--- src/rtl/i3c_ddr_pkg.sv ---
// Shared state encoding and CRC5 constants for the I3C HDR-DDR receive path.
package i3c_ddr_pkg;

  localparam int CRC5_WIDTH = 5;
  localparam logic [CRC5_WIDTH-1:0] CRC5_SEED = 5'h1F;
  localparam logic [CRC5_WIDTH-1:0] CRC5_POLY = 5'h05;

  typedef enum logic [1:0] {
    ST_IDLE,
    ST_ACCUM,
    ST_SHIFT,
    ST_SERIAL
  } crc_state_e;

endpackage

--- src/rtl/crc5_step.sv ---
// One LFSR step of CRC5 (x^5+x^2+1): shift the register left and fold in a single data bit.
module crc5_step
  import i3c_ddr_pkg::*;
#(
  parameter logic [CRC5_WIDTH-1:0] POLY = CRC5_POLY
) (
  input  logic [CRC5_WIDTH-1:0] crc_in,
  input  logic                  bit_in,
  output logic [CRC5_WIDTH-1:0] crc_out
);

  logic fb;

  assign fb      = crc_in[CRC5_WIDTH-1] ^ bit_in;
  assign crc_out = {crc_in[CRC5_WIDTH-2:0], 1'b0} ^ (fb ? POLY : '0);

endmodule

--- src/rtl/ddr_crc5.sv ---
// HDR-DDR CRC5 engine: accumulates CRC5 over RX bytes, then replays it MSB first on SCL edges.
// Build option: define DDR_CRC5_PARALLEL_EN for the one-byte-per-cycle fold; default is bit-serial.
module ddr_crc5
  import i3c_ddr_pkg::*;
#(
  parameter logic [CRC5_WIDTH-1:0] CRC_SEED = CRC5_SEED,
  parameter logic [CRC5_WIDTH-1:0] CRC_POLY = CRC5_POLY
) (
  input  logic                  i_sys_clk,
  input  logic                  i_sys_rst,
  input  logic                  i_crc_en,
  input  logic [7:0]            i_crc_data,
  input  logic                  i_crc_data_valid,
  input  logic                  i_crc_last,
  input  logic                  i_sclgen_scl_pos_edge,
  input  logic                  i_sclgen_scl_neg_edge,
  output logic                  o_crc_ready,
  output logic                  o_crc_value,
  output logic                  o_crc_valid,
  output logic [CRC5_WIDTH-1:0] o_crc_result
);

  crc_state_e            state_q, state_d;
  logic [CRC5_WIDTH-1:0] crc_q, crc_d;
  logic [CRC5_WIDTH-1:0] fold_out;
  logic [2:0]            idx_q, idx_d;
  logic                  scl_edge;
  logic                  load_result;

  // Both SCL edges carry a bit in DDR; a coincident pair still counts as one.
  assign scl_edge = i_sclgen_scl_pos_edge | i_sclgen_scl_neg_edge;

`ifdef DDR_CRC5_PARALLEL_EN
  for (genvar i = 0; i < 8; i++) begin : g_fold
    logic [CRC5_WIDTH-1:0] c_in;
    logic [CRC5_WIDTH-1:0] c_out;
    if (i == 0) begin : g_first
      assign c_in = crc_q;
    end else begin : g_next
      assign c_in = g_fold[i-1].c_out;
    end
    crc5_step #(.POLY(CRC_POLY)) u_step (
      .crc_in (c_in),
      .bit_in (i_crc_data[7-i]),
      .crc_out(c_out)
    );
  end
  assign fold_out = g_fold[7].c_out;
`else
  logic [7:0] byte_q, byte_d;
  logic       last_q, last_d;
  logic [2:0] cnt_q, cnt_d;

  crc5_step #(.POLY(CRC_POLY)) u_step (
    .crc_in (crc_q),
    .bit_in (byte_q[7]),
    .crc_out(fold_out)
  );
`endif

  always_comb begin
    state_d     = state_q;
    crc_d       = crc_q;
    idx_d       = idx_q;
    o_crc_ready = 1'b0;
    o_crc_valid = 1'b0;
    o_crc_value = 1'b0;
`ifndef DDR_CRC5_PARALLEL_EN
    byte_d      = byte_q;
    last_d      = last_q;
    cnt_d       = cnt_q;
`endif
    case (state_q)
      ST_IDLE: begin
        o_crc_ready = i_crc_en;
        crc_d       = CRC_SEED;
        if (i_crc_en) state_d = ST_ACCUM;
      end
      ST_ACCUM: o_crc_ready = 1'b1;
`ifndef DDR_CRC5_PARALLEL_EN
      ST_SHIFT: begin
        crc_d  = fold_out;
        byte_d = {byte_q[6:0], 1'b0};
        cnt_d  = cnt_q + 3'd1;
        if (cnt_q == 3'd7) state_d = last_q ? ST_SERIAL : ST_ACCUM;
      end
`endif
      ST_SERIAL: begin
        o_crc_valid = 1'b1;
        o_crc_value = o_crc_result[idx_q];
        if (scl_edge) begin
          idx_d = idx_q - 3'd1;
          if (idx_q == 3'd0) begin
            state_d = ST_IDLE;
            crc_d   = CRC_SEED;
          end
        end
      end
      default: state_d = ST_IDLE;
    endcase

    // Ready is forced low while reset is held so outputs read cleared during reset.
    o_crc_ready = o_crc_ready & i_sys_rst;

    if (o_crc_ready && i_crc_data_valid) begin
`ifdef DDR_CRC5_PARALLEL_EN
      crc_d   = fold_out;
      state_d = i_crc_last ? ST_SERIAL : ST_ACCUM;
`else
      byte_d  = i_crc_data;
      last_d  = i_crc_last;
      cnt_d   = 3'd0;
      state_d = ST_SHIFT;
`endif
    end

    if (state_d == ST_SERIAL && state_q != ST_SERIAL) idx_d = 3'd4;

    if (!i_crc_en) begin
      state_d = ST_IDLE;
      crc_d   = CRC_SEED;
    end

    load_result = (state_d == ST_SERIAL) && (state_q != ST_SERIAL);
  end

  always_ff @(posedge i_sys_clk or negedge i_sys_rst) begin
    if (!i_sys_rst) begin
      state_q      <= ST_IDLE;
      crc_q        <= CRC_SEED;
      idx_q        <= 3'd0;
      o_crc_result <= '0;
`ifndef DDR_CRC5_PARALLEL_EN
      byte_q       <= 8'h00;
      last_q       <= 1'b0;
      cnt_q        <= 3'd0;
`endif
    end else begin
      state_q <= state_d;
      crc_q   <= crc_d;
      idx_q   <= idx_d;
      if (load_result) o_crc_result <= crc_d;
`ifndef DDR_CRC5_PARALLEL_EN
      byte_q  <= byte_d;
      last_q  <= last_d;
      cnt_q   <= cnt_d;
`endif
    end
  end

endmodule

--- config.mk ---
export PLATFORM = ihp-sg13g2
export DESIGN_NAME = ddr_crc5
export DESIGN_NICKNAME = d
export VERILOG_FILES = /design/src/rtl/i3c_ddr_pkg.sv /design/src/rtl/crc5_step.sv /design/src/rtl/ddr_crc5.sv
export SDC_FILE = /design/constraint.sdc
export NUM_CORES = 1
export LEC_CHECK = 0
export BUFFER_PORTS_ARGS = -buffer_cell sg13g2_buf_2
export CORE_MARGIN = 18
export CORE_UTILIZATION = 50
export CTS_CLUSTER_DIAMETER = 30
export DETAILED_ROUTE_END_ITERATION = 12
export PLACE_DENSITY = 0.77
export SYNTH_ARGS = -nofsm -noshare
export SYNTH_HDL_FRONTEND = slang
export SYNTH_SLANG_ARGS = --single-unit
--- constraint.sdc ---
create_clock -name i_sys_clk -period 1.01 [get_ports i_sys_clk]
set_input_delay 0.1515 -clock i_sys_clk [delete_from_list [all_inputs] [get_ports i_sys_clk]]
set_output_delay 0.1515 -clock i_sys_clk [all_outputs]
set_load 0.05 [all_outputs]
==> results.yml, run 1 <==
cells_and_area:
  post_route_cells_drive_above_1_share_pct: 28.7
  seq_area_mm2: 0.00134
  nets: 192
  num_antenna_cells: 0
  num-fill-cells: 224
  area_delta_synth_final_pct: 20.3
  multi_input_area_um2: 940
  final_cell_count_no_fill: 178
worst_setup_path:
  endpoint_kind: "output pin"
  worstSetupPathType: "reg -> out"
  arrival_ns: 0.96
  r2r_setup_slack_ns: 0.01
  start_kind: "register"
  crit_fanout: 2
  max_stage_delay_ns: 0.21
  cp_cell_sequence: "mux2_1 -> nand2b_1 -> a221oi_1 -> buf_4"
  reg2reg_depth: 5
  r2r-end: "byte_q[1]"
  cp.required_ns: 0.86
  cpMaxStageDelayCell: "dfrbpq_2"
  r2r-start: "state_q[0]"
worst_hold_path:
  min_to: "byte_q[0]"
  hold_class: "in -> reg"
  hp-start: "i_crc_data[0]"
  hold_depth: 3
grt:
  grt_first_pass_wirelength_um: 6760
  antenna_found_initial: 0
  grt_max_degree: 9
  overflow: 0
  grtUsageTotal_pct: 5.72
  grt_pass1_vias: 1106
floorplan:
  die_y_um: 105
  start_util_pct: 53.6
  std_cell_rows: 17
  fp.dieW_um: 105
  ios: 23
  dieArea_mm2: 0.0109
  nWellTaps: 0
  fp.coreArea_mm2: 0.00438
clock_tree:
  clockBufferDepth: 2
  postCtsHoldBufs: 0
  clk_pin_slew_worst_paths_ns: 0.08
  clock_sinks: 27
  clockRootBuffer: "buf_2"
  clk_latency_ns: 0.21
  cts_tree: "built"
  cts_buffers: 5
  htree_levels: 2
routing:
  drt_pass1_iterations: 4
  routed_wl_um: 4090
  wl_metal2_um: 2270
  drt_iter0_drc: 29
  via_per_inst: 5.81
  wl_metal4_um: 63
  wl_per_cell_um: 23.0
  ant_nets: 0
  metal3_length_um: 1760
  vias: 1035
  drcViolationCount: 0
pwr:
  p_per_area_mw_per_mm2: 920
  vdd_ir_drop_max_mv: 6.13
  total_power_mw: 2.60
  p_leak_nw: 114
synth:
  yosysSeqAreaShare_pct: 56.4
  yosys.cell_count.top_type: "dfrbpq_1"
  syn-num-nets: 141
  synth_top_area_cell: "dfrbpq_1"
  synth_top_cells_by_count: "dfrbpq_1, nor2_1, o21ai_1"
  syn_avg_cell_area_um2: 18.6
  ys_warn_count: 1
  syn-cell-area_mm2: 0.00235
  synth_top_area_share_pct: 56.4
  ys.flop_type: "dfrbpq_1"
  syn_inst: 126
  synth_cell_types: 29
  ys_top_cells_by_area: "dfrbpq_1, mux2_1, o21ai_1"
  ys_ff_latch: 27
status:
  outcome: "finished, violations left"
  violations: "negative setup slack"
sta:
  drv_fanout: 0
  timing.fmax_mhz: 896
  fin_crit_ns: 1.12
  hold_violations: 0
  slew_headroom_pct: 91.4
  setup-violations-final: 2
  final.setup.worst_slack_ns: -0.106
  fin_crit_sh_pct: 111
  final_max_slew_viol_count: 0
  fin_skew_ns: 0.0123
  worst_pin_slew_ns: 0.216
  rsz0062_at_grt: "true"
placement:
  dp.cells: 162
  dp_hpwl_um: 3150
  gp_congestion: 0.485
  port_buffers: 22
job:
  drv_cap: 0
==> state kept, by name, indices dropped and copies added, names as in the netlist <==
name	cells
byte_q	8
cnt_q	3
crc_q	5
idx_q	3
last_q	1
o_crc_result	5
state_q	2
==> layout make-up <==
cell class / count / share of cell area, %
clock buffer: 7 / 2.12
multi-input combinational: 86 / 33.3
clock inverter: 1 / 0.193
inverter: 9 / 1.80
sequential: 27 / 47.5
timing repair buffer: 48 / 15.1
==> power by group <==
group          internal, mW  switching, mW  total (mW)
logic                 0.254          0.220       0.474
clock network         0.125          0.220       0.345
registers              1.70         0.0771        1.78
total                  2.08          0.517        2.60
==> metal layers <==
layer	vias up	share of wire [%]	track usage, %
Metal1	561	-	-
Metal2	463	55	14.8
Metal3	11	43	8.81
Metal4	0	1.5	0
Metal5	-	0	0
==> kinds of logic after synthesis <==
kind of cell | synth area share (%)
AO/OA/AOI/OAI | 11.4
XOR/XNOR | 3.71
buffers and inverters | 4.18
flip-flops | 56.4
multiplexers | 6.96
AND/OR/NAND/NOR | 17.4
==> cell usage in the layout, fill, tap and decap left out, types with 2 or more instances in the layout <==
cell / count
a21oi_1: 5
nor2_1: 12
nand2_1: 5
xor2_1: 4
and3_1: 3
o21ai_1: 12
mux2_1: 9
a22oi_1: 9
nand2b_1: 7
xnor2_1: 2
buf_1: 21
buf_2: 31
nor2b_1: 2
nand2_2: 2
buf_4: 2
dfrbpq_1: 18
inv_1: 9
dfrbpq_2: 9
==> worst max path at each step <==
stage                    startpoint               to  slack [ns]
global placement           cnt_q[1]  o_crc_result[3]        0.05
finish                     idx_q[1]      o_crc_value       -0.11
floorplan           o_crc_result[2]      o_crc_value       -0.13
global route               idx_q[2]      o_crc_value       -0.20
detailed placement         cnt_q[1]  o_crc_result[1]       0.008
CTS                        idx_q[2]      o_crc_value       -0.12
==> stage by stage <==
| stage | TNS, ns | setup slack [ns] | area, um2 | hold slack, ns | util, % |
|---|---|---|---|---|---|
| floorplan | -0.127 | -0.127 | 2360 | 0.231 | - |
| global placement | 0 | 0.0461 | 2640 | 0.288 | 60.3 |
| detailed placement | 0 | 0.00793 | 2640 | 0.297 | 60.3 |
| CTS | -0.145 | -0.120 | 2750 | 0.0957 | 62.9 |
| global route | -0.692 | -0.198 | 2820 | 0.0758 | 64.4 |
| finish | -0.127 | -0.106 | 2820 | 0.106 | 64.4 |
==> worst max-delay path: cells and delay by family (launching register included) <==
family          cells  cell delay [ns]
compound gates      1             0.17
buf+inv             1             0.17
flops               1             0.21
mux                 1             0.13
simple gates        1             0.07
==> what timing repair did <==
action                                  4_1_cts  5_1_grt
setup buffers                                 4        4
hold endpoints to repair                      0        0
pin swaps                                     1        7
resized for setup                             6        8
endpoints found under the setup margin        7       23
Power figures use the tool's default switching activity.
==> run 2: changes to the inputs <==
--- a/config.mk
+++ b/config.mk
@@ -10,7 +10,7 @@
 export CORE_UTILIZATION = 50
 export CTS_CLUSTER_DIAMETER = 30
 export DETAILED_ROUTE_END_ITERATION = 12
-export PLACE_DENSITY = 0.77
+export PLACE_DENSITY = 0.74
 export SYNTH_ARGS = -nofsm -noshare
 export SYNTH_HDL_FRONTEND = slang
 export SYNTH_SLANG_ARGS = --single-unit
==> constraint.sdc (replaced) <==
create_clock -name i_sys_clk -period 1.08 [get_ports i_sys_clk]
set_input_delay 0.162 -clock i_sys_clk [delete_from_list [all_inputs] [get_ports i_sys_clk]]
set_output_delay 0.162 -clock i_sys_clk [all_outputs]
set_load 0.05 [all_outputs]
==> run 2 against run 1 <==
The run still ends with negative setup slack unresolved. Via count is 4.2% lower. Non-clock buffer count is 11 lower. Setup slack better by 0.085 ns. Sequential power is 6% lower. Count of clock-buffer cells in the layout stayed put. Die area stayed put. Cell count is 6.2% lower. Largest power group unchanged. Routed wire length is 4.5% lower. Sequential share of layout area is 1.8 points higher. Worst hold slack better by 0.016 ns. Register-to-register slack better by 0.07 ns. Cell area is 3.9% lower.
==> results.yml, run 2 (synthesis results as in run 1) <==
status:
  outcome: "finished, violations left"
  violations: "negative setup slack"
sta:
  timing.fmax_mhz: 908
  drv_fanout: 0
  fin_crit_ns: 1.10
  final_max_slew_viol_count: 0
  hold_violations: 0
  worst_pin_slew_ns: 0.252
  fin_crit_sh_pct: 102
  holdWs_ns: 0.122
  fin_skew_ns: 0.0108
  slew_headroom_pct: 90.0
  setup-violations-final: 1
  final.setup.worst_slack_ns: -0.0217
  rsz0062_at_grt: "true"
job:
  drv_cap: 0
cells_and_area:
  nets: 181
  top_regs: "byte_q x8, crc_q x5, o_crc_result x5"
  final_cell_mix: "buf_2, dfrbpq_1, buf_1"
  top_register: "byte_q"
  largest_register_ffs: 8
  post_route_cells_drive_above_1_share_pct: 25.7
  num_antenna_cells: 0
  final_cell_count_no_fill: 167
  area_delta_synth_final_pct: 15.6
  final_common_cell: "buf_2"
worst_setup_path:
  crit_fanout: 2
  arrival_ns: 0.94
  cp.required_ns: 0.92
  endpoint_kind: "output pin"
  worstSetupPathType: "reg -> out"
  reg2reg_depth: 4
  start_kind: "register"
clock_tree:
  cts_tree: "built"
  htree_levels: 2
  cts_buffers: 5
  clk_latency_ns: 0.21
  clockBufferDepth: 2
  clock_sinks: 27
  clk_pin_slew_worst_paths_ns: 0.07
  clockRootBuffer: "buf_2"
floorplan:
  nWellTaps: 0
  fp.coreArea_mm2: 0.00438
  fp.dieW_um: 105
  dieArea_mm2: 0.0109
  std_cell_rows: 17
  die_y_um: 105
  ios: 23
  start_util_pct: 53.6
routing:
  drt_iter0_drc: 53
  routed_wl_um: 3910
  vias: 992
  drcViolationCount: 0
  via_per_inst: 5.94
  ant_nets: 0
  drt_pass1_iterations: 4
  wl_per_cell_um: 23.4
worst_hold_path:
  hold_class: "in -> reg"
  hold_depth: 3
pwr:
  p_per_area_mw_per_mm2: 867
  total_power_mw: 2.35
  p_leak_nw: 115
  vdd_ir_drop_max_mv: 6.64
grt:
  grtUsageTotal_pct: 5.53
  grt_first_pass_wirelength_um: 6620
  antenna_found_initial: 0
  grt_max_degree: 9
  grt_pass1_vias: 1084
  overflow: 0
placement:
  dp.cells: 157
  gp_congestion: 0.483
  port_buffers: 22
  dp_hpwl_um: 3070
## run 2: per-layer routing
layer | up-vias | routed length [um] | track usage, %
Metal1 | 541 | - | -
Metal2 | 447 | 2230 | 15.1
Metal3 | 4 | 1650 | 7.94
Metal4 | 0 | 18 | 0
Metal5 | - | 0 | 0
## run 2: worst paths after layout
path	slack, ns	to	from
hold / removal	0.12	state_q[1]	i_crc_en
max in group asynchronous	0.42	o_crc_result[3]	i_sys_rst
min in group asynchronous	0.16	cnt_q[2]	i_sys_rst
setup / recovery	-0.02	o_crc_value	idx_q[1]
hold reg to reg	0.31	crc_q[2]	crc_q[2]
setup reg to reg	0.08	crc_q[0]	idx_q[1]
## run 2: metrics by stage
step                      setup WS, ns  setup TNS [ns]  util, %  area [um2]
after CTS                      -0.0462         -0.0462     61.8        2710
after floorplan                -0.0675         -0.0675        -        2360
after detailed placement        0.0860               0     59.7        2620
after global placement           0.110               0     59.7        2620
after global routing            -0.116          -0.116     61.9        2710
final                          -0.0217         -0.0217     61.9        2710
## run 2: repair_timing
| item | in CTS | in global routing |
|---|---|---|
| resized for setup | 3 | 3 |
| setup buffers | 2 | 0 |
| hold buffers | 0 | 0 |
| endpoints found under the setup margin | 1 | 17 |
## run 2: worst max-delay path, cell delays in order (launching register included)
cell and delay [ns]:
dfrbpq_2 0.21, mux2_1 0.15, nand2b_1 0.06, a221oi_1 0.15, buf_4 0.17
## run 2: area by class of cell
cell class,count,area (um2)
Clock buffer,7,59.9
Fill cell,243,1670
Sequential cell,27,1340
Inverter,9,49.0
Clock inverter,1,5.44
Multi-Input combinational cell,86,927
Timing Repair Buffer,37,334
## run 2: where the power goes
part	total [mW]	internal, mW	switching [mW]
Combinational	0.357	0.182	0.175
Clock	0.315	0.116	0.198
Sequential	1.68	1.59	0.0909
==> run 3: changes to the inputs <==
==> constraint.sdc (replaced) <==
create_clock -name i_sys_clk -period 1.08 [get_ports i_sys_clk]
set_input_delay 0.162 -clock i_sys_clk [delete_from_list [all_inputs] [get_ports i_sys_clk]]
set_output_delay 0.162 -clock i_sys_clk [all_outputs]
set_load 0.02 [all_outputs]
==> run 3 against run 2 <==
Flip-flop and latch count unchanged. Largest power group unchanged. Clock power is 8.9% lower. Combinational power shrank 1%. Clock skew down 0.0043 ns. Cell area down 0.27%. Register-to-register slack worse by 0.02 ns. Global-route usage is essentially flat. The run now ends clean. First-iteration DRC count increased by 25%.
==> results.yml, run 3 (synthesis results as in run 1) <==
worst_setup_path:
  arrival_ns: 0.88
  max_stage_delay_ns: 0.20
  cp.required_ns: 0.92
  worstSetupPathType: "reg -> out"
  crit_fanout: 2
  cp-startpoint: "idx_q[1]"
  cp_cell_sequence: "mux2_1 -> nand2b_1 -> a221oi_1 -> buf_2"
  endpoint_kind: "output pin"
  r2r-start: "state_q[0]"
  start_kind: "register"
  cpMaxStageDelayCell: "dfrbpq_2"
grt:
  grtUsageTotal_pct: 5.50
  grt_first_pass_wirelength_um: 6600
  antenna_found_initial: 0
  grt_pass1_vias: 1098
  overflow: 0
  grt_max_degree: 9
routing:
  ant_nets: 0
  routed_wl_um: 3990
  drt_pass1_iterations: 4
  drt_iter0_drc: 66
  via_per_inst: 5.89
  drcViolationCount: 0
  wl_per_cell_um: 23.6
  vias: 996
clock_tree:
  clockRootBuffer: "buf_2"
  clockBufferDepth: 2
  cts_buffers: 5
  clk_pin_slew_worst_paths_ns: 0.08
  htree_levels: 2
  cts_tree: "built"
  clk_latency_ns: 0.20
  clock_sinks: 27
cells_and_area:
  post-route-util_pct: 61.8
  nets: 185
  post_route_cells_drive_above_1_share_pct: 23.1
  final_cell_mix: "buf_2, dfrbpq_1, buf_1"
  top_regs: "byte_q x8, crc_q x5, o_crc_result x5"
  area_delta_synth_final_pct: 15.3
  top_register: "byte_q"
  final_common_cell: "buf_2"
  largest_register_ffs: 8
  num_antenna_cells: 0
worst_hold_path:
  hold_class: "in -> reg"
  hp-start: "i_crc_data[0]"
sta:
  fin_crit_ns: 1.04
  hold_violations: 0
  timing.fmax_mhz: 963
  fin_crit_sh_pct: 96.1
  fin_skew_ns: 0.00648
  worst_pin_slew_ns: 0.222
  holdWs_ns: 0.109
  slew_headroom_pct: 91.2
  setup-violations-final: 0
  final_max_slew_viol_count: 0
  drv_fanout: 0
  rsz0062_at_grt: "true"
placement:
  gp_congestion: 0.483
  dp_hpwl_um: 3160
  port_buffers: 22
pwr:
  p_leak_nw: 115
  total_power_mw: 2.32
  p_per_area_mw_per_mm2: 857
  vdd_ir_drop_max_mv: 6.63
floorplan:
  start_util_pct: 53.6
  die_y_um: 105
  nWellTaps: 0
  std_cell_rows: 17
  ios: 23
  fp.dieW_um: 105
  fp.coreArea_mm2: 0.00438
  dieArea_mm2: 0.0109
job:
  drv_cap: 0
status:
  outcome: "finished, final reports clean"
==> run 3: changes by cell type in the layout (fill, tap and decap cells not counted) <==
cell	previous run	this run
inv_2	0	1
dfrbpq_1	19	24
buf_8	1	0
buf_2	28	29
dfrbpq_2	8	3
inv_1	10	9
buf_1	14	16
==> run 3: area by class of cell <==
cell class	count	area (um2)
clock buffer	5	45.4
clock inverter	1	5.44
fill	238	1670
inverter	9	50.8
multi-input combinational	86	927
sequential	27	1330
timing repair buffer	41	348
==> run 3: report_power, final <==
part | switching (mW) | internal, mW | total (mW)
registers | 0.0906 | 1.59 | 1.68
clock network | 0.191 | 0.0960 | 0.287
logic | 0.171 | 0.182 | 0.353
total | 0.453 | 1.87 | 2.32
==> run 3: final timing paths <==
kind | end | slack [ns] | cells after the start
max | o_crc_value | 0.04 | 4
min | byte_q[0] | 0.11 | 3
max reg2reg | byte_q[4] | 0.06 | 6
min reg2reg | crc_q[2] | 0.31 | 2
max in group asynchronous | crc_q[4] | 0.40 | 3
min in group asynchronous | cnt_q[2] | 0.17 | 1
==> run 3: through the flow <==
step,TNS [ns],area (um2),setup WS (ns),instances
after floorplan,0,2350,0.101,126
after global placement,0,2600,0.111,158
after detailed placement,0,2600,0.0752,158
after CTS,0,2670,0.0221,166
after global routing,-0.0806,2710,-0.0562,169
final,0,2710,0.0419,169
==> run 3: what timing repair did <==
action	4_1_cts	5_1_grt
setup buffers	2	3
hold buffers	0	0
pin swaps	0	3
resized for setup	2	5
endpoints found under the setup margin	1	11
gates cloned	0	0
==> run 3: per-layer routing <==
metal	GRT usage (%)	wire (um)	up-vias
Metal5	0	7	-
Metal2	14.8	2200	435
Metal1	-	-	541
Metal3	8.04	1690	18
Metal4	0	88	2
==> run 3: critical path: cells and delay by family (launching register included) <==
family,cells,cell delay [ns]
flops,1,0.20
simple gates,1,0.06
mux,1,0.13
buf+inv,1,0.13
compound gates,1,0.15
